<file path="src/rtl/uart_apb_sequencer.sv">
// uart_apb_sequencer: APB master that owns the link to the APB_UART slave.
// Runs the three-write config sequence, drains a TX byte queue, serves RX polls.
module uart_apb_sequencer #(
    parameter int          TX_DEPTH = 8,
    parameter int          TIMEOUT  = 255,
    parameter logic [11:0] A_BAUD   = 12'h410,
    parameter logic [11:0] A_CTRL   = 12'h408,
    parameter logic [11:0] A_STATE  = 12'h404,
    parameter logic [11:0] A_DATA   = 12'h400
) (
    input  logic        PCLK,
    input  logic        PRESET,
    input  logic        cfg_start,
    input  logic [7:0]  cfg_baud,
    input  logic [7:0]  cfg_ctrl,
    input  logic [7:0]  cfg_state,
    output logic        cfg_done,
    input  logic        tx_valid,
    input  logic [7:0]  tx_data,
    output logic        tx_ready,
    input  logic        rx_poll,
    output logic        rx_valid,
    output logic [7:0]  rx_data,
    output logic        busy,
    output logic        err,
    input  logic        err_clr,
    output logic        PSEL,
    output logic        PENABLE,
    output logic        PWRITE,
    output logic [11:0] PADDR,
    output logic [7:0]  PWDATA,
    input  logic [31:0] PRDATA,
    input  logic        PREADY
);

    localparam int AW = $clog2(TX_DEPTH);

    typedef enum logic [1:0] {IDLE, SETUP, ACCESS} state_t;
    typedef enum logic [1:0] {K_CFG, K_TX, K_RX} kind_t;

    state_t state, state_n;
    kind_t  kind, kind_n;

    logic [7:0]  fifo [TX_DEPTH];
    logic [AW:0] wr_ptr, rd_ptr;
    logic        empty, full, push;

    logic        cfg_pend, rx_pend, rr_tx;
    logic [1:0]  cfg_step;
    logic [23:0] cfg_pv, cfg_av;
    logic [9:0]  cnt;

    logic        g_cfg, g_new, g_tx, g_rx, xfer_ok, xfer_to;
    logic        psel_n, penable_n, pwrite_n;
    logic [11:0] paddr_n;
    logic [7:0]  pwdata_n;
    logic        unused_prdata;

    assign unused_prdata = ^PRDATA[31:8];

    assign empty    = (wr_ptr == rd_ptr);
    assign full     = (wr_ptr[AW] != rd_ptr[AW]) &&
                      (wr_ptr[AW-1:0] == rd_ptr[AW-1:0]);
    assign tx_ready = ~PRESET & ~full;
    assign push     = tx_valid & tx_ready;
    assign busy     = (state != IDLE) | cfg_pend | rx_pend |
                      (cfg_step != 2'd0) | ~empty;

    always_comb begin
        state_n   = state;
        kind_n    = kind;
        psel_n    = PSEL;
        penable_n = PENABLE;
        pwrite_n  = PWRITE;
        paddr_n   = PADDR;
        pwdata_n  = PWDATA;
        g_cfg     = 1'b0;
        g_new     = 1'b0;
        g_tx      = 1'b0;
        g_rx      = 1'b0;
        xfer_ok   = 1'b0;
        xfer_to   = 1'b0;
        unique case (state)
            IDLE: begin
                // an unfinished config sequence is never interleaved
                if (cfg_step != 2'd0 || cfg_pend) begin
                    g_cfg = 1'b1;
                    g_new = (cfg_step == 2'd0);
                end else if (cfg_done && !empty && (rr_tx || !rx_pend)) begin
                    g_tx = 1'b1;
                end else if (cfg_done && rx_pend) begin
                    g_rx = 1'b1;
                end
                if (g_cfg || g_tx || g_rx) begin
                    state_n   = SETUP;
                    psel_n    = 1'b1;
                    penable_n = 1'b0;
                    pwrite_n  = 1'b1;
                    paddr_n   = A_DATA;
                    pwdata_n  = 8'h00;
                end
                if (g_cfg) begin
                    kind_n = K_CFG;
                    case (cfg_step)
                        2'd0: begin
                            paddr_n  = A_BAUD;
                            pwdata_n = cfg_pv[23:16];
                        end
                        2'd1: begin
                            paddr_n  = A_CTRL;
                            pwdata_n = cfg_av[15:8];
                        end
                        default: begin
                            paddr_n  = A_STATE;
                            pwdata_n = cfg_av[7:0];
                        end
                    endcase
                end
                if (g_tx) begin
                    kind_n   = K_TX;
                    pwdata_n = fifo[rd_ptr[AW-1:0]];
                end
                if (g_rx) begin
                    kind_n   = K_RX;
                    pwrite_n = 1'b0;
                end
            end
            SETUP: begin
                state_n   = ACCESS;
                penable_n = 1'b1;
            end
            ACCESS: begin
                xfer_ok = PREADY;
                xfer_to = !PREADY && (cnt == 10'(TIMEOUT - 1));
                if (xfer_ok || xfer_to) begin
                    state_n   = IDLE;
                    psel_n    = 1'b0;
                    penable_n = 1'b0;
                end
            end
            default: begin
                state_n   = IDLE;
                psel_n    = 1'b0;
                penable_n = 1'b0;
            end
        endcase
    end

    always_ff @(posedge PCLK) begin
        if (PRESET) begin
            state   <= IDLE;
            kind    <= K_CFG;
            PSEL    <= 1'b0;
            PENABLE <= 1'b0;
            PWRITE  <= 1'b0;
            PADDR   <= '0;
            PWDATA  <= '0;
            cnt     <= '0;
        end else begin
            state   <= state_n;
            kind    <= kind_n;
            PSEL    <= psel_n;
            PENABLE <= penable_n;
            PWRITE  <= pwrite_n;
            PADDR   <= paddr_n;
            PWDATA  <= pwdata_n;
            cnt     <= (state == ACCESS) ? cnt + 10'd1 : '0;
        end
    end

    always_ff @(posedge PCLK) begin
        if (PRESET) begin
            wr_ptr   <= '0;
            rd_ptr   <= '0;
            cfg_pend <= 1'b0;
            cfg_step <= 2'd0;
            cfg_pv   <= '0;
            cfg_av   <= '0;
            cfg_done <= 1'b0;
            rx_pend  <= 1'b0;
            rr_tx    <= 1'b1;
            rx_valid <= 1'b0;
            rx_data  <= '0;
            err      <= 1'b0;
        end else begin
            if (push) begin
                fifo[wr_ptr[AW-1:0]] <= tx_data;
                wr_ptr <= wr_ptr + 1'b1;
            end
            if (g_tx) rd_ptr <= rd_ptr + 1'b1;
            if (g_tx) rr_tx <= 1'b0;
            if (g_rx) rr_tx <= 1'b1;
            // a pulse on the grant cycle is a fresh request
            cfg_pend <= cfg_start | (cfg_pend & ~g_new);
            rx_pend  <= rx_poll | (rx_pend & ~g_rx);
            if (cfg_start) cfg_pv <= {cfg_baud, cfg_ctrl, cfg_state};
            if (g_new) begin
                cfg_av   <= cfg_pv;
                cfg_done <= 1'b0;
            end
            if (xfer_ok && kind == K_CFG) begin
                if (cfg_step == 2'd2) begin
                    cfg_step <= 2'd0;
                    cfg_done <= 1'b1;
                end else begin
                    cfg_step <= cfg_step + 2'd1;
                end
            end
            if (xfer_to && kind == K_CFG) cfg_step <= 2'd0;
            rx_valid <= xfer_ok && (kind == K_RX);
            if (xfer_ok && kind == K_RX) rx_data <= PRDATA[7:0];
            err <= xfer_to | (err & ~err_clr);
        end
    end

endmodule

</file>
<file path="config.mk">
export PLATFORM = ihp-sg13g2
export DESIGN_NAME = uart_apb_sequencer
export DESIGN_NICKNAME = d
export VERILOG_FILES = /design/src/rtl/uart_apb_sequencer.sv
export SDC_FILE = /design/constraint.sdc
export NUM_CORES = 1
export LEC_CHECK = 0
export BUFFER_PORTS_ARGS = -buffer_cell sg13g2_buf_2
export CAP_MARGIN = 20
export CELL_PAD_IN_SITES_DETAIL_PLACEMENT = 0
export CELL_PAD_IN_SITES_GLOBAL_PLACEMENT = 2
export CORE_UTILIZATION = 41
export DETAILED_ROUTE_END_ITERATION = 10
export PLACE_DENSITY_LB_ADDON = 0.1
export SYNTH_ARGS = -nofsm -noshare
export SYNTH_HDL_FRONTEND = slang
export SYNTH_SLANG_ARGS = --single-unit
</file>
<file path="constraint.sdc">
create_clock -name PCLK -period 1.8 [get_ports PCLK]
set_clock_uncertainty 0.2 [all_clocks]
set_input_delay 0.18 -clock PCLK [delete_from_list [all_inputs] [get_ports PCLK]]
set_output_delay 0.18 -clock PCLK [all_outputs]
set_load 0.005 [all_outputs]
</file>
<file path="ihp-sg13g2_excerpts/config.mk">
# Excerpt of ihp-sg13g2/config.mk
# A value set with ?= is a default, which the design's own settings replace.
export DONT_USE_CELLS += \
sg13g2_lgcp_1 \
sg13g2_sighold \
sg13g2_slgcp_1 \
sg13g2_dfrbp_2
export IO_PLACER_V ?= Metal2
export IO_PLACER_H ?= Metal3
export MIN_ROUTING_LAYER    ?= Metal2
export MAX_ROUTING_LAYER    ?= Metal5
</file>
<file path="ihp-sg13g2_excerpts/tech.lef">
# Excerpt of ihp-sg13g2/lef/sg13g2_tech.lef
LAYER Metal1
  TYPE ROUTING ;
  DIRECTION HORIZONTAL ;
  PITCH 0.42 ;
  WIDTH 0.16 ;
END Metal1
LAYER Metal2
  TYPE ROUTING ;
  DIRECTION VERTICAL ;
  PITCH 0.48 ;
  WIDTH 0.20 ;
END Metal2
LAYER Metal3
  TYPE ROUTING ;
  DIRECTION HORIZONTAL ;
  PITCH 0.42 ;
  WIDTH 0.20 ;
END Metal3
LAYER Metal4
  TYPE ROUTING ;
  DIRECTION VERTICAL ;
  PITCH 0.48 ;
  WIDTH 0.20 ;
END Metal4
LAYER Metal5
  TYPE ROUTING ;
  DIRECTION HORIZONTAL ;
  PITCH 0.42 ;
  WIDTH 0.20 ;
END Metal5
# Excerpt of ihp-sg13g2/lef/sg13g2_stdcell.lef
SITE CoreSite
  CLASS CORE ;
  SIZE 0.48 BY 3.78 ;
END CoreSite
</file>
<file path="ihp-sg13g2_excerpts/setRC.tcl">
# Excerpt of ihp-sg13g2/setRC.tcl
# kohm/um and pF/um, for estimates until the routed wires are extracted.
set_layer_rc -layer Metal2 -resistance 2.53519E-03 -capacitance 1.69121E-04
set_layer_rc -layer Metal3 -resistance 1.54329E-03 -capacitance 1.82832E-04
set_layer_rc -layer Metal4 -resistance 6.31424E-04 -capacitance 1.66454E-04
set_layer_rc -layer Metal5 -resistance 6.84051E-04 -capacitance 8.57431E-05
set_wire_rc -signal -resistance 2.07259E-03 -capacitance 1.73072E-04
set_wire_rc -clock -resistance 2.48603E-03 -capacitance 1.44812E-04
</file>
<file path="ihp-sg13g2_excerpts/cells.lib">
/* An excerpt, not the whole library; the values are those that the flow read. It holds, for a
   selection of cell families, the type with the most instances after synthesis of the first run. It
   also covers part of the worst setup path after layout of the first run. Delay tables are given
   for some arcs of that path. Of an arc's conditions, only those that set its delay on the path are
   kept. Further tables are examples, with their first few index points only. Other cells,
   attributes and tables are omitted. */
/* ihp-sg13g2/lib/sg13g2_stdcell_typ_1p20V_25C.lib */
library (sg13g2_stdcell_typ_1p20V_25C) {
  delay_model : table_lookup;
  capacitive_load_unit (1,pf);
  leakage_power_unit : "1pW";
  time_unit : "1ns";
  voltage_unit : "1V";
  input_threshold_pct_fall : 50;
  input_threshold_pct_rise : 50;
  nom_temperature : 25;
  nom_voltage : 1.2;
  output_threshold_pct_fall : 50;
  output_threshold_pct_rise : 50;
  slew_lower_threshold_pct_fall : 20;
  slew_lower_threshold_pct_rise : 20;
  slew_upper_threshold_pct_fall : 80;
  slew_upper_threshold_pct_rise : 80;
  operating_conditions (sg13g2_stdcell_typ_1p20V_25C) {
    process : 1;
    temperature : 25;
    voltage : 1.2;
  }
  lu_table_template (TIMING_DELAY_7x7ds1) {
    variable_1 : input_net_transition;
    variable_2 : total_output_net_capacitance;
  }
  power_lut_template (passive_POWER_7x1ds1) {
    variable_1 : input_transition_time;
  }
  cell (sg13g2_a21oi_1) {
    area : 9.072;
    cell_leakage_power : 114.477;
    pin (Y) {
      direction : "output";
      function : "!((A1*A2)+B1)";
      timing () {
        related_pin : "B1";
        timing_sense : negative_unate;
        timing_type : combinational;
        when : "(A1 * !A2)";
        cell_fall (TIMING_DELAY_7x7ds1) {
          index_1 ("0.0186, 0.0966, 0.174, 0.3294, 0.6408, 1.263, 2.5074");
          index_2 ("0.001, 0.0234, 0.039, 0.0648, 0.108, 0.18, 0.3");
          values ( \
            "0.0222611, 0.0743531, 0.10908, 0.166455, 0.262454, 0.422416, 0.68893", \
            "0.0440485, 0.120523, 0.158282, 0.216673, 0.31273, 0.47274, 0.739557", \
            "0.0556424, 0.155019, 0.199287, 0.263072, 0.361697, 0.521813, 0.78804", \
            "0.0705636, 0.206756, 0.263456, 0.340963, 0.451861, 0.618426, 0.885465", \
            "0.0902977, 0.282609, 0.35997, 0.462048, 0.600134, 0.793414, 1.07854", \
            "0.11463, 0.387467, 0.498386, 0.638619, 0.826027, 1.07259, 1.41312", \
            "0.142128, 0.521548, 0.682962, 0.887897, 1.14802, 1.48885, 1.93339" \
          );
        }
      }
    }
    pin (A1) {
      direction : "input";
      capacitance : 0.00301392;
      rise_capacitance : 0.00298592;
      fall_capacitance : 0.00304192;
    }
    pin (A2) {
      direction : "input";
      capacitance : 0.00304949;
      rise_capacitance : 0.00309582;
      fall_capacitance : 0.00300316;
    }
    pin (B1) {
      direction : "input";
      capacitance : 0.00287829;
      rise_capacitance : 0.0029488;
      fall_capacitance : 0.00280779;
    }
  }
  cell (sg13g2_buf_1) {
    area : 7.2576;
    cell_leakage_power : 110.317;
    pin (X) {
      direction : "output";
      function : "A";
    }
    pin (A) {
      direction : "input";
      capacitance : 0.00226339;
      rise_capacitance : 0.00229273;
      fall_capacitance : 0.00223405;
    }
  }
  cell (sg13g2_dfrbpq_1) {
    area : 48.9888;
    cell_leakage_power : 510.516;
    pin (Q) {
      direction : "output";
      function : "IQ";
    }
    pin (CLK) {
      direction : "input";
      capacitance : 0.00276968;
      rise_capacitance : 0.00296935;
      fall_capacitance : 0.00253673;
      internal_power () {
        rise_power (passive_POWER_7x1ds1) {
          index_1 ("0.0186, 0.0966");
          values ( \
            "0.0110468, 0.0106605" \
          );
        }
      }
    }
    pin (D) {
      direction : "input";
      capacitance : 0.00141962;
      rise_capacitance : 0.00140953;
      fall_capacitance : 0.00142972;
    }
    pin (RESET_B) {
      direction : "input";
      capacitance : 0.00508666;
      rise_capacitance : 0.00509659;
      fall_capacitance : 0.00507838;
    }
    ff (IQ,IQN) {
      clear : "RESET_B'";
      clocked_on : "CLK";
      next_state : "D";
    }
  }
  cell (sg13g2_dlygate4sd3_1) {
    area : 16.3296;
    pin (X) {
      direction : "output";
      function : "A";
      timing () {
        related_pin : "A";
        timing_sense : positive_unate;
        timing_type : combinational;
        cell_fall (TIMING_DELAY_7x7ds1) {
          index_1 ("0.0186, 0.0966, 0.174, 0.3294, 0.6408, 1.263, 2.5074");
          index_2 ("0.001, 0.0234, 0.039, 0.0648, 0.108, 0.18, 0.3");
          values ( \
            "0.35893, 0.437052, 0.476526, 0.536837, 0.634141, 0.794506, 1.061", \
            "0.402075, 0.480173, 0.51913, 0.579847, 0.677245, 0.837373, 1.10383", \
            "0.438218, 0.516379, 0.555918, 0.616099, 0.71346, 0.873871, 1.14025", \
            "0.499116, 0.577275, 0.61644, 0.677031, 0.774362, 0.93469, 1.20117", \
            "0.593103, 0.671387, 0.710501, 0.770994, 0.868489, 1.02876, 1.29527", \
            "0.727564, 0.805561, 0.84478, 0.905353, 1.00285, 1.16316, 1.42966", \
            "0.90967, 0.988401, 1.02775, 1.08858, 1.18601, 1.34632, 1.61288" \
          );
        }
      }
    }
    pin (A) {
      direction : "input";
      capacitance : 0.00150175;
      rise_capacitance : 0.00148316;
      fall_capacitance : 0.00152035;
    }
  }
  cell (sg13g2_mux2_1) {
    area : 18.144;
    cell_leakage_power : 246.339;
    pin (X) {
      direction : "output";
      function : "(!S*A0)+(S*A1)";
    }
    pin (A0) {
      direction : "input";
      capacitance : 0.00278055;
      rise_capacitance : 0.00282301;
      fall_capacitance : 0.00273808;
    }
    pin (A1) {
      direction : "input";
      capacitance : 0.00288461;
      rise_capacitance : 0.0029269;
      fall_capacitance : 0.00284232;
    }
    pin (S) {
      direction : "input";
      capacitance : 0.00505031;
      rise_capacitance : 0.00509659;
      fall_capacitance : 0.00500403;
    }
  }
  cell (sg13g2_nand2_1) {
    area : 7.2576;
    cell_leakage_power : 81.2456;
    pin (Y) {
      direction : "output";
      function : "!(A*B)";
    }
    pin (A) {
      direction : "input";
      capacitance : 0.00288593;
      rise_capacitance : 0.00292764;
      fall_capacitance : 0.00284422;
    }
    pin (B) {
      direction : "input";
      capacitance : 0.00297812;
      rise_capacitance : 0.00309603;
      fall_capacitance : 0.0028602;
    }
  }
}
</file>
# After elaboration in Yosys (flattened, before gate mapping)
# Memories as Yosys holds them, arrays and structs flattened. A register that Yosys moved wholly into a read port is not among the register bits.
# Index checks and enable logic that the tools add are counted.
[op_classes] add_sub_neg=4 mul=0 n_div=0 order_cmp=0 eq_ne=11 shift=0 muxes=43 bitwise=20 reduce_logical=34
[ops] operator="1-bit two-way mux" n=25
[ops] operator="12-bit two-way mux" n=2
[ops] operator="8-bit two-way mux" n=3
[ops] operator="8-bit one-hot mux with 2 select lines" n=1
[ops] operator="2-bit two-way mux" n=6
[ops] operator="10-bit by 1-bit adder with 10-bit output (second input constant)" n=1
[ops] operator="10-bit by 8-bit == test with 1-bit output (second input constant)" n=1
[ops] operator="5-bit one-hot mux with 2 select lines" n=1
[ops] operator="2-bit AND reduction" n=5
[ops] operator="4-bit by 1-bit adder with 4-bit output (second input constant)" n=2
[ops] operator="1-bit logical AND" n=8
[ops] operator="1-bit inverter" n=8
[ops] operator="2-bit nonzero test" n=4
[ops] operator="1-bit OR" n=7
[ops] operator="2-bit == test (second input constant)" n=3
[ops] operator="2-bit zero test" n=3
[ops] operator="3-bit two-way mux" n=2
[ops] operator="1-bit one-hot mux with 3 select lines" n=2
[ops] operator="2-bit one-hot mux with 3 select lines" n=1
[ops] operator="3-bit nonzero test" n=2
[ops] operator="2-bit OR reduction" n=3
[ops] operator="1-bit AND" n=5
[ops] operator="1-bit logical OR" n=5
[ops] operator="2-bit by 1-bit == test with 1-bit output (second input constant)" n=2
[ops] operator="7 further kinds" n=10
[word_totals] register_bits=101 latchBits=0 ramBits=64 romBits=0 n_memories=1
[memory_table] name="fifo" words=8 word_bits=8 rd=1 rd_clocked_by_memory_dff=1 write_ports=1 line="44" rtl="logic [7:0] fifo [TX_DEPTH];"

# Logic depth before layout (Yosys ltp)
# Gate-level depths: netlist of the first run.
[logic_depth] word_depth=12 mapped_depth=9 depth_no_buf=5

# Worst setup path before layout of the first run
# OpenSTA, ideal clock, no wires.
[synth_path] path_type="register -> register" start="reg wr_ptr[1]" end="mem fifo[6][0]" setup_time_ns=0.122 arrival_ns=0.998 setup_slack_ns=0.480 path_stages_with_launch=9 n_path_buf=3 synth_period_minus_slack_ns=1.320 path_cell_list="dfrbpq_1 buf_8 xnor2_1 nand4_1 buf_8 and2_1 nand4_1 buf_8 mux2_1"
[synth_between] elab_chain_len=8
[synth_lines] element="from (decl)" line="45" rtl="logic [AW:0] wr_ptr, rd_ptr;"
[synth_lines] element="from (signal assigned)" line="188" rtl="wr_ptr <= wr_ptr + 1'b1;"
[synth_lines] element="3-bit == test" line="63" rtl="(wr_ptr[AW-1:0] == rd_ptr[AW-1:0]);"
[synth_lines] element="1-bit logical AND" line="62" rtl="assign full = (wr_ptr[AW] != rd_ptr[AW]) &&"
[synth_lines] element="1-bit inverter" line="64" rtl="assign tx_ready = ~PRESET & ~full;"
[synth_lines] element="1-bit AND" line="64"
[synth_lines] element="1-bit AND" line="65" rtl="assign push = tx_valid & tx_ready;"
[synth_lines] element="1-bit two-way mux" line="186" rtl="if (push) begin"
[synth_lines] element="1-bit two-way mux" line="172" rtl="if (PRESET) begin"
[synth_lines] element="1-bit two-way mux (not written as such)" line="187" rtl="fifo[wr_ptr[AW-1:0]] <= tx_data;"
[synth_lines] element="to (decl)" line="44"
# Several ways; a longest one is shown, not always the timed one.

# Worst setup path after layout of the first run
[layout_path] start="in PRESET" end="reg rx_data[2]"
[layout_rtl] element="from (decl)" line="12" rtl="input logic PRESET,"
[layout_rtl] element="to (signal assigned)" line="211" rtl="if (xfer_ok && kind == K_RX) rx_data <= PRDATA[7:0];"
[layout_rtl] element="to (decl)" line="23" rtl="output logic [7:0] rx_data,"
# No word-level cell between the ends.

# Cells and area after synthesis of the first run, for the excerpt's cell types
[synth_cell_usage] lib_cell="dfrbpq_1" n=159 total_area_um2=7789.2
[synth_cell_usage] lib_cell="nand2_1" n=85 total_area_um2=616.9
[synth_cell_usage] lib_cell="mux2_1" n=73 total_area_um2=1324.5
[synth_cell_usage] lib_cell="a21oi_1" n=68 total_area_um2=616.9
[synth_cell_usage] lib_cell="buf_1" n=45 total_area_um2=326.6
[synth_cell_usage] lib_cell="other types (28)" n=242 total_area_um2=2980.9
[synth_cell_usage] lib_cell="total" n=672 total_area_um2=13655.0

# Slew, load and delay along the final worst setup path of the first run
# With extracted wires. A load is pins plus wire; the timer also models wire resistance, so a delay can differ from the table's value at that load.
[layout_path_start] path_type="input -> register" port_arrival_ns=0.1800
[layout_arcs] lib_cell="dlygate4sd3_1" pins="A->X" edge_in_out="rise->rise" input_wire_delay_ns=0.0000 in_slew_ns=0.0000 load_pF=0.0061 arc_delay_ns=0.3530
[layout_arcs] lib_cell="buf_2" pins="A->X" edge_in_out="rise->rise" input_wire_delay_ns=0.0001 in_slew_ns=0.0452 load_pF=0.0269 arc_delay_ns=0.1084
[layout_arcs] lib_cell="buf_1" pins="A->X" edge_in_out="rise->rise" input_wire_delay_ns=0.0002 in_slew_ns=0.0647 load_pF=0.0374 arc_delay_ns=0.1741
[layout_arcs] lib_cell="buf_1" pins="A->X" edge_in_out="rise->rise" input_wire_delay_ns=0.0002 in_slew_ns=0.1579 load_pF=0.0109 arc_delay_ns=0.1291
[layout_arcs] lib_cell="buf_1" pins="A->X" edge_in_out="rise->rise" input_wire_delay_ns=0.0001 in_slew_ns=0.0562 load_pF=0.0385 arc_delay_ns=0.1735
[layout_arcs] lib_cell="buf_1" pins="A->X" edge_in_out="rise->rise" input_wire_delay_ns=0.0008 in_slew_ns=0.1623 load_pF=0.0361 arc_delay_ns=0.2026
[layout_arcs] lib_cell="a21oi_1" pins="B1->Y" edge_in_out="rise->fall" input_wire_delay_ns=0.0007 in_slew_ns=0.1529 load_pF=0.0040 arc_delay_ns=0.0650
[layout_arcs] lib_cell="dlygate4sd3_1" pins="A->X" edge_in_out="fall->fall" input_wire_delay_ns=0.0000 in_slew_ns=0.0544 load_pF=0.0056 arc_delay_ns=0.3946
[layout_path_end] arrival_ns=1.7825 required_ns=1.8469 setup_slack_ns=0.0644

==> results of run 1 <==
worst min-delay path, delay by kind of cell:
family / cells / cell delay (ns)
buffers and inverters: 2 / 0.23
and+or+nand+nor: 1 / 0.10
AOI/OAI and AO/OA: 1 / 0.05
cells in the mapped netlist:
cell | number | area share
a21o_1 | 2 | 0.0019
a21oi_1 | 68 | 0.045
a221oi_1 | 8 | 0.0085
a22oi_1 | 5 | 0.0040
and2_1 | 4 | 0.0027
and3_1 | 10 | 0.0093
and4_1 | 2 | 0.0021
buf_1 | 45 | 0.024
buf_2 | 6 | 0.0040
buf_4 | 6 | 0.0064
buf_8 | 11 | 0.019
dfrbpq_1 | 159 | 0.57
inv_1 | 15 | 0.0060
mux2_1 | 73 | 0.097
mux4_1 | 16 | 0.045
nand2_1 | 85 | 0.045
nand2b_1 | 31 | 0.021
nand3_1 | 9 | 0.0060
nand3b_1 | 2 | 0.0019
nand4_1 | 7 | 0.0056
nor2_1 | 36 | 0.019
nor2b_1 | 17 | 0.011
nor3_1 | 22 | 0.015
nor3_2 | 1 | 0.0012
nor4_1 | 1 | 0.00080
o21ai_1 | 3 | 0.0020
or2_1 | 4 | 0.0027
or3_1 | 2 | 0.0019
or4_1 | 1 | 0.0011
tiehi | 1 | 0.00053
tielo | 1 | 0.00053
xnor2_1 | 9 | 0.0096
xor2_1 | 10 | 0.011
flip-flops by register name, summed over array words and instances (netlist names), 4 cells and up, named ones only:
signal,flops
cnt,10
wr_ptr,4
cfg_av,16
rx_data,8
fifo,64
PADDR,4
cfg_pv,24
PWDATA,8
rd_ptr,4
timing repair:
item	in CTS	in global routing
endpoints found under the setup margin	0	7
gates resized for setup	0	2
hold buffers	59	0
hold endpoints to repair	111	0
setup buffers	0	3
placed cells by master (no fill, tap or decap), drive strengths merged:
cell         Yosys  final
buf             68    182
dfrbpq         159    159
tiehi            1    159
nand2           85     85
mux2            73     73
a21oi           68     68
dlygate4sd3      0     59
nor2            36     36
nand2b          31     31
nor3            23     23
nor2b           17     17
inv             15     16
mux4            16     16
xor2            10     10
and3            10     10
xnor2            9      9
nand3            9      9
a221oi           8      8
tielo            1      8
nand4            7      7
a22oi            5      5
or2              4      4
and2             4      4
o21ai            3      3
nand3b           2      2
and4             2      2
or3              2      2
a21o             2      2
nor4             1      1
or4              1      1
per-stage QoR:
stage / hold slack [ns] / instance area (um^2) / power (mW) / std cells
after floorplan: 0.0686 / 14900 / 5.77 / 837
after global placement: 0.0804 / 15200 / 5.92 / 899
after detailed placement: 0.0833 / 15200 / 5.94 / 899
after CTS: 0.0156 / 17700 / 9.85 / 1008
after global routing: 0.0319 / 17700 / 10.1 / 1011
final: 0.0411 / 17700 / 9.77 / 1011
worst max path at each step:
stage / to / slack (ns) / cells past startpoint
CTS: tx_ready / 0.04 / 5
detailed placement: fifo[3][1] / 0.08 / 5
finish: rx_data[2] / 0.06 / 8
floorplan: fifo[6][0] / 0.48 / 8
global route: fifo[3][1] / -0.02 / 5
global placement: fifo[3][2] / 0.13 / 5
power breakdown:
| group | total, mW | switching, mW | internal [mW] |
|---|---|---|---|
| registers | 5.30 | 0.112 | 5.19 |
| logic | 0.676 | 0.272 | 0.403 |
| clock network | 3.79 | 1.16 | 2.63 |
metal layers:
layer	global-route usage	vias to the layer above
Metal1	-	2941
Metal2	0.179	2385
Metal3	0.110	28
Metal4	0	0
Metal5	0	-
logic make-up (layout without fill, tap and decap cells):
| family | count (synthesis) | after routing | synth area share |
|---|---|---|---|
| AND/OR/NAND/NOR | 234 | 234 | 0.146 |
| flip-flops | 159 | 159 | 0.570 |
| AO/OA/AOI/OAI | 86 | 86 | 0.0615 |
| buffers and inverters | 83 | 257 | 0.0593 |
| other | 2 | 167 | 0.00106 |
| XOR/XNOR | 19 | 19 | 0.0202 |
| multiplexers | 89 | 89 | 0.142 |
cell type report:
type                    count  area share
tie cells                 167      0.0684
repair buffers            192       0.118
flip-flops and latches    159       0.439
clock inverters             1    0.000307
clock buffers              49      0.0849
inverters                  15     0.00461
multi-input cells         428       0.284
==> results.sh, run 1 <==
export IMPL_status="finished, violations left"
export IMPL_violations="max-fanout violations"
export IMPL_layout_setup_ws_ns=0.0644
export IMPL_setup_viol=0
export IMPL_path_clk_slew_ns=0.03
export IMPL_fin_util=0.548
export IMPL_antenna_left=0
export IMPL_drv_fanout=1
export IMPL_num_antenna_cells=0
export IMPL_place_hpwl_mm=18.1
export IMPL_cp_max_fo=8
export IMPL_drv_cap=0
export IMPL_grt_pass1_vias=5838
export IMPL_min_to="cfg_pv[18]"
export IMPL_fillers=1742
export IMPL_rr_endpoint="fifo[3][1]"
export IMPL_critPathKind="primary input to register"
export IMPL_metal3WireLength_mm=10.7
export IMPL_worstSkewPairLatency_ns=0.37
export IMPL_via_per_inst=5.30
export IMPL_power_static_leakage_nw=1030
export IMPL_multi_input_area_um2=5040
export IMPL_start_kind="primary input"
export IMPL_grt_pass1_wl_mm=38.8
export IMPL_seq_area_um2=7790
export IMPL_place_ws_ns=0.0820
export IMPL_power_density_nw_per_um2=551
export IMPL_grt_max_degree=17
export IMPL_syn_area_per_cell_um2=20.3
export IMPL_cp_data_required_time_ns=1.85
export IMPL_gp_congestion=0.524
export IMPL_r2r_start="rd_ptr[1]"
export IMPL_critical_path_buf_inv_count=7
export IMPL_syn_area_um2=13700
export IMPL_worst_pin_slew_ns=0.616
export IMPL_syn_inst=672
export IMPL_wire_per_inst_um=24.2
export IMPL_hold_start="cfg_start"
export IMPL_min_path_cells=4
export IMPL_slowest_stage="dlygate4sd3_1"
export IMPL_core_area_um2=32300
export IMPL_worst_ep_arrival_time_ns=1.78
export IMPL_drt_wl_total_mm=24.5
export IMPL_die_width_um=217
export IMPL_fin_tns_setup_ns=0
export IMPL_ios=107
export IMPL_cp_top_family="buffers and inverters"
export IMPL_taps=0
export IMPL_port_buffers=74
export IMPL_top_layer="Metal4"
export IMPL_ff2ff_setup_slack_ns=0.12
export IMPL_clockRootBuffer="buf_8"
export IMPL_post_route_min_period_ns=1.74
export IMPL_antenna_found_initial=0
export IMPL_cts_buffers=49
export IMPL_finalMaxSlewViolations=0
export IMPL_drt_iter0_drc=212
export IMPL_crit_path_end_kind="register"
export IMPL_overflow=0
export IMPL_drive_gt1_frac=0.134
export IMPL_drc=0
export IMPL_fp_dieH_um=217
export IMPL_crit_chain="dlygate4sd3_1, buf_2, buf_1, buf_1, buf_1, buf_1, a21oi_1, dlygate4sd3_1"
export IMPL_synth_warnings=1
export IMPL_max_slew_margin=0.754
export IMPL_ys_seq_elements=159
export IMPL_cts_tree="built"
export IMPL_hp_class="primary input to register"
export IMPL_crit_start="PRESET"
export IMPL_grt_usage=0.0705
export IMPL_cts_buffer_depth=3
export IMPL_cts_sinks=159
export IMPL_metal4_length_um=158
export IMPL_initial_core_util=0.423
export IMPL_ir_drop_mv=4.74
export IMPL_dr_pass1_iters=4
export IMPL_synth_distinct_cells=33
export IMPL_die_area_um2=47300
export IMPL_area_growth_syn_to_layout_pct=29.8
export IMPL_finalCritPeriodShare=0.964
export IMPL_yosysSeqAreaShare=0.570
export IMPL_wirelength_metal2_mm=13.6
export IMPL_h_tree_depth=5
export IMPL_max_stage_delay_ns=0.39
export IMPL_cp_common_cell="buf_1"
export IMPL_finalHoldViolCount=0
export IMPL_final_nets=1083
export IMPL_vias=5354
export IMPL_fmax_mhz=576
export IMPL_row_count=47
export IMPL_rr_worst_depth=5
Note: power is estimated with default switching activity, not from simulation.
==> inputs of run 2 (changes only) <==
--- a/config.mk
+++ b/config.mk
@@ -12,6 +12,7 @@
 export CORE_UTILIZATION = 41
 export DETAILED_ROUTE_END_ITERATION = 10
 export PLACE_DENSITY_LB_ADDON = 0.1
+export REMOVE_ABC_BUFFERS = 1
 export SYNTH_ARGS = -nofsm -noshare
 export SYNTH_HDL_FRONTEND = slang
 export SYNTH_SLANG_ARGS = --single-unit
==> results.sh, run 2 (synthesis results as in run 1) <==
export IMPL_status="finished, violations left"
export IMPL_violations="max-fanout violations"
export IMPL_overflow=0
export IMPL_cts_buffer_depth=3
export IMPL_rsz0062_at_grt="true"
export IMPL_path_clk_slew_ns=0.02
export IMPL_grt_usage=0.0681
export IMPL_post_route_min_period_ns=1.71
export IMPL_metal3WireLength_mm=10.2
export IMPL_ff2ff_setup_slack_ns=0.10
export IMPL_drc=0
export IMPL_place_hpwl_mm=17.4
export IMPL_fin_util=0.550
export IMPL_fp_dieH_um=217
export IMPL_area_growth_syn_to_layout_pct=30.1
export IMPL_hp_class="primary input to register"
export IMPL_wirelength_metal2_mm=13.3
export IMPL_grt_max_degree=17
export IMPL_grt_pass1_vias=5841
export IMPL_place_area_um2=15200
export IMPL_dr_pass1_iters=4
export IMPL_final_cell_area_um2=17800
export IMPL_wire_per_inst_um=23.5
export IMPL_drt_iter0_drc=135
export IMPL_worst_pin_slew_ns=0.702
export IMPL_vias=5241
export IMPL_row_count=47
export IMPL_h_tree_depth=5
export IMPL_via_per_inst=5.19
export IMPL_final_cells=1010
export IMPL_antenna_found_initial=0
export IMPL_final_nets=1082
export IMPL_antenna_left=0
export IMPL_finalMaxSlewViolations=0
export IMPL_slowest_stage="nor2_1"
export IMPL_start_kind="primary input"
export IMPL_cts_sinks=159
export IMPL_max_stage_delay_ns=0.55
export IMPL_drive_gt1_frac=0.135
export IMPL_layout_setup_ws_ns=0.0902
export IMPL_total_power_mw=9.77
export IMPL_cp_data_required_time_ns=1.85
export IMPL_port_buffers=74
export IMPL_top_layer="Metal4"
export IMPL_num_antenna_cells=0
export IMPL_power_density_nw_per_um2=550
export IMPL_setup_viol=0
export IMPL_cp_max_fo=8
export IMPL_worst_ep_arrival_time_ns=1.76
export IMPL_cts_buffers=49
export IMPL_worstSkewPairLatency_ns=0.37
export IMPL_power_static_leakage_nw=1020
export IMPL_crit_chain="dlygate4sd3_1, buf_2, nor2b_1, nand2_1, nor2_1, mux2_1"
export IMPL_fillers=1753
export IMPL_fmax_mhz=585
export IMPL_taps=0
export IMPL_die_area_um2=47300
export IMPL_initial_core_util=0.423
export IMPL_cts_tree="built"
export IMPL_drv_cap=0
export IMPL_clockRootBuffer="buf_8"
export IMPL_ir_drop_mv=8.59
export IMPL_finalCritPeriodShare=0.950
export IMPL_final_cell_mix="dfrbpq_1 (159), tiehi (159), nand2_1 (85)"
export IMPL_drv_fanout=1
export IMPL_crit_path_end_kind="register"
export IMPL_finalHoldViolCount=0
export IMPL_ios=107
export IMPL_metal4_length_um=222
export IMPL_critPathKind="primary input to register"
export IMPL_grt_pass1_wl_mm=37.8
export IMPL_largest_reg_flops=64
export IMPL_drt_wl_total_mm=23.7
export IMPL_core_area_um2=32300
export IMPL_max_slew_margin=0.720
export IMPL_placed_cells=896
export IMPL_die_width_um=217
export IMPL_place_ws_ns=0.0589
export IMPL_gp_congestion=0.511
[run 2: layout make-up]
type / count / area, um^2 / area share
clock buffers: 49 / 1500 / 0.0847
clock inverters: 1 / 5.44 / 0.000306
inverters: 15 / 81.6 / 0.00460
multi-input cells: 428 / 5050 / 0.284
flip-flops and latches: 159 / 7790 / 0.439
tie cells: 167 / 1210 / 0.0682
repair buffers: 191 / 2120 / 0.120
[run 2: repair_timing]
action | 4_1_cts | 5_1_grt
setup endpoints to repair | 0 | 14
hold endpoints to repair | 109 | 0
hold buffers | 63 | 0
resized for setup | 0 | 2
setup buffers | 0 | 1
[run 2: critical path, delay by kind of cell]
| family | cells | cell delay (ns) |
|---|---|---|
| buffers and inverters | 2 | 0.46 |
| AND/OR/NAND/NOR | 3 | 0.83 |
| multiplexers | 1 | 0.28 |
[run 2: per-stage QoR]
stage                     setup TNS (ns)  hold slack (ns)
after global routing             -0.0261           0.0326
final                                  0           0.0213
after global placement                 0           0.0777
after detailed placement               0           0.0861
after CTS                              0           0.0113
after floorplan                    -1.99           0.0327
[run 2: worst paths after layout]
path,from,to,cells past startpoint
max,tx_valid,fifo[5][5],6
min,cfg_start,cfg_pv[14],4
min reg2reg,PADDR[10],PADDR[10],2
max reg2reg,wr_ptr[1],fifo[5][5],5
[run 2: where the power goes]
part           switching, mW  total, mW  internal (mW)
clock                   1.16       3.79           2.63
sequential             0.106       5.30           5.19
combinational          0.276      0.684          0.407
total                   1.54       9.77           8.23
[run 2: routing by layer]
| layer | vias to the layer above | global-route usage |
|---|---|---|
| Metal2 | 2260 | 0.169 |
| Metal3 | 37 | 0.109 |
| Metal1 | 2944 | - |
| Metal5 | - | 0 |
| Metal4 | 0 | 0.00112 |
==> inputs of run 3 (changes only) <==
--- a/config.mk
+++ b/config.mk
@@ -9,6 +9,7 @@
 export CAP_MARGIN = 20
 export CELL_PAD_IN_SITES_DETAIL_PLACEMENT = 0
 export CELL_PAD_IN_SITES_GLOBAL_PLACEMENT = 2
+export CORE_ASPECT_RATIO = 0.8
 export CORE_UTILIZATION = 41
 export DETAILED_ROUTE_END_ITERATION = 10
 export PLACE_DENSITY_LB_ADDON = 0.1
==> results.sh, run 3 (synthesis results as in run 1) <==
export IMPL_die_width_um=239
export IMPL_fin_util=0.550
export IMPL_row_count=42
export IMPL_via_per_inst=5.32
export IMPL_total_power_mw=9.80
export IMPL_timing_hold_ws_ns=0.0945
export IMPL_drv_cap=0
export IMPL_rr_endpoint="fifo[6][2]"
export IMPL_top_usage_layer="Metal2"
export IMPL_fillers=1737
export IMPL_critical_path_buf_inv_count=2
export IMPL_crit_chain="xnor2_1, nand4_1, buf_2, nand3b_1, buf_2"
export IMPL_rsz0062_at_grt="true"
export IMPL_cts_buffers=49
export IMPL_h_tree_depth=5
export IMPL_grt_usage=0.0713
export IMPL_dr_pass1_iters=4
export IMPL_final_cells=1011
export IMPL_place_area_um2=15300
export IMPL_worst_ep_arrival_time_ns=1.35
export IMPL_status="finished, violations left"
export IMPL_worstSkewPairLatency_ns=0.37
export IMPL_layout_setup_ws_ns=0.0658
export IMPL_final_cell_mix="tiehi (159), dfrbpq_1 (154), nand2_1 (85)"
export IMPL_gp_congestion=0.534
export IMPL_place_hpwl_mm=18.3
export IMPL_overflow=0
export IMPL_violations="max-fanout violations"
export IMPL_hp_class="register to register"
export IMPL_taps=0
export IMPL_cp_max_fo=5
export IMPL_finalMaxSlewViolations=0
export IMPL_worst_pin_slew_ns=0.407
export IMPL_hold_start="PADDR[3]"
export IMPL_setup_viol=0
export IMPL_fp_dieH_um=198
export IMPL_ir_drop_mv=8.60
export IMPL_place_ws_ns=0.0859
export IMPL_area_growth_syn_to_layout_pct=30.2
export IMPL_finalHoldViolCount=0
export IMPL_die_area_um2=47400
export IMPL_max_stage_delay_ns=0.21
export IMPL_post_route_min_period_ns=1.73
export IMPL_grt_pass1_wl_mm=39.2
export IMPL_placed_cells=897
export IMPL_fmax_mhz=577
export IMPL_clockRootBuffer="buf_8"
export IMPL_grt_max_degree=17
export IMPL_seq_area_um2=7800
export IMPL_power_density_nw_per_um2=551
export IMPL_ff2ff_setup_slack_ns=0.08
export IMPL_drt_wl_total_mm=24.8
export IMPL_min_to="PADDR[3]"
export IMPL_r2r_start="wr_ptr[1]"
export IMPL_antenna_found_initial=0
export IMPL_path_clk_slew_ns=0.02
export IMPL_cts_buffer_depth=3
export IMPL_vias=5378
export IMPL_antenna_left=0
export IMPL_largest_reg_flops=64
export IMPL_drv_fanout=1
export IMPL_wire_per_inst_um=24.5
export IMPL_port_buffers=74
export IMPL_slowest_stage="dfrbpq_2"
export IMPL_cts_sinks=159
export IMPL_drt_iter0_drc=192
export IMPL_final_common_cell="tiehi"
export IMPL_final_nets=1083
export IMPL_final_cell_area_um2=17800
export IMPL_grtUsagemetal2=0.173
export IMPL_grt_use_metal4=0
export IMPL_drc=0
export IMPL_fin_tns_setup_ns=0
export IMPL_use_metal3=0.118
export IMPL_core_area_um2=32300
export IMPL_multi_input_area_um2=5060
export IMPL_crit_path_end_kind="output port"
export IMPL_critPathKind="register to output port"
export IMPL_grt_pass1_vias=5893
export IMPL_power_static_leakage_nw=1030
export IMPL_rr_worst_depth=9
export IMPL_max_slew_margin=0.838
export IMPL_initial_core_util=0.423
export IMPL_min_path_cells=2
export IMPL_cp_data_required_time_ns=1.42
export IMPL_cp_top_family="simple AND/OR/NAND/NOR gates"
export IMPL_drive_gt1_frac=0.144
export IMPL_start_kind="register"
export IMPL_finalCritPeriodShare=0.963
export IMPL_cp_common_cell="buf_2"
export IMPL_ios=107
export IMPL_num_antenna_cells=0
export IMPL_cts_tree="built"
-- run 3: changes by cell type in the layout (fill, tap and decap cells not counted), sizes merged --
cell and delta:
buf +7, dlygate4sd3 -6
-- run 3: power breakdown --
| group | internal [mW] | total [mW] | switching [mW] |
|---|---|---|---|
| sequential | 5.19 | 5.30 | 0.114 |
| combinational | 0.408 | 0.696 | 0.289 |
| clock | 2.63 | 3.80 | 1.16 |
-- run 3: worst register-to-register path, stage delays in order (launching register included) --
cell and delay [ns]:
dfrbpq_2 0.21, xnor2_1 0.12, buf_1 0.10, nand4_1 0.20
buf_2 0.15, buf_1 0.08, and2_1 0.09, nand4_1 0.05
buf_2 0.19, mux2_1 0.21
-- run 3: per-layer routing --
layer	vias to the layer above	wire length, um
Metal5	-	0
Metal4	0	197
Metal3	51	11100
Metal2	2381	13500
Metal1	2946	-
-- run 3: worst max-delay path by stage --
stage,start,endpoint,slack [ns],cells past startpoint
6_report,wr_ptr[1],busy,0.07,5
5_1_grt,wr_ptr[1],busy,-0.02,5
4_1_cts,wr_ptr[0],busy,0.002,6
3_5_place_dp,wr_ptr[1],fifo[3][6],0.09,5
3_3_place_gp,wr_ptr[1],fifo[5][6],0.08,5
2_1_floorplan,wr_ptr[1],PADDR[2],-0.21,5
-- run 3: repair_timing --
item                                   4_1_cts  5_1_grt
pin swaps                                    2        3
hold buffers                                57        0
setup buffers                                4        4
setup endpoints to repair                    1       30
endpoints found under the hold margin      107        0
resized for setup                            6        5
-- run 3: final cells by class --
cell class              instances  area share
clock buffers                  49      0.0846
clock inverters                 1    0.000306
inverters                      15     0.00459
multi-input cells             428       0.285
flip-flops and latches        159       0.439
tie cells                     167      0.0682
repair buffers                192       0.119
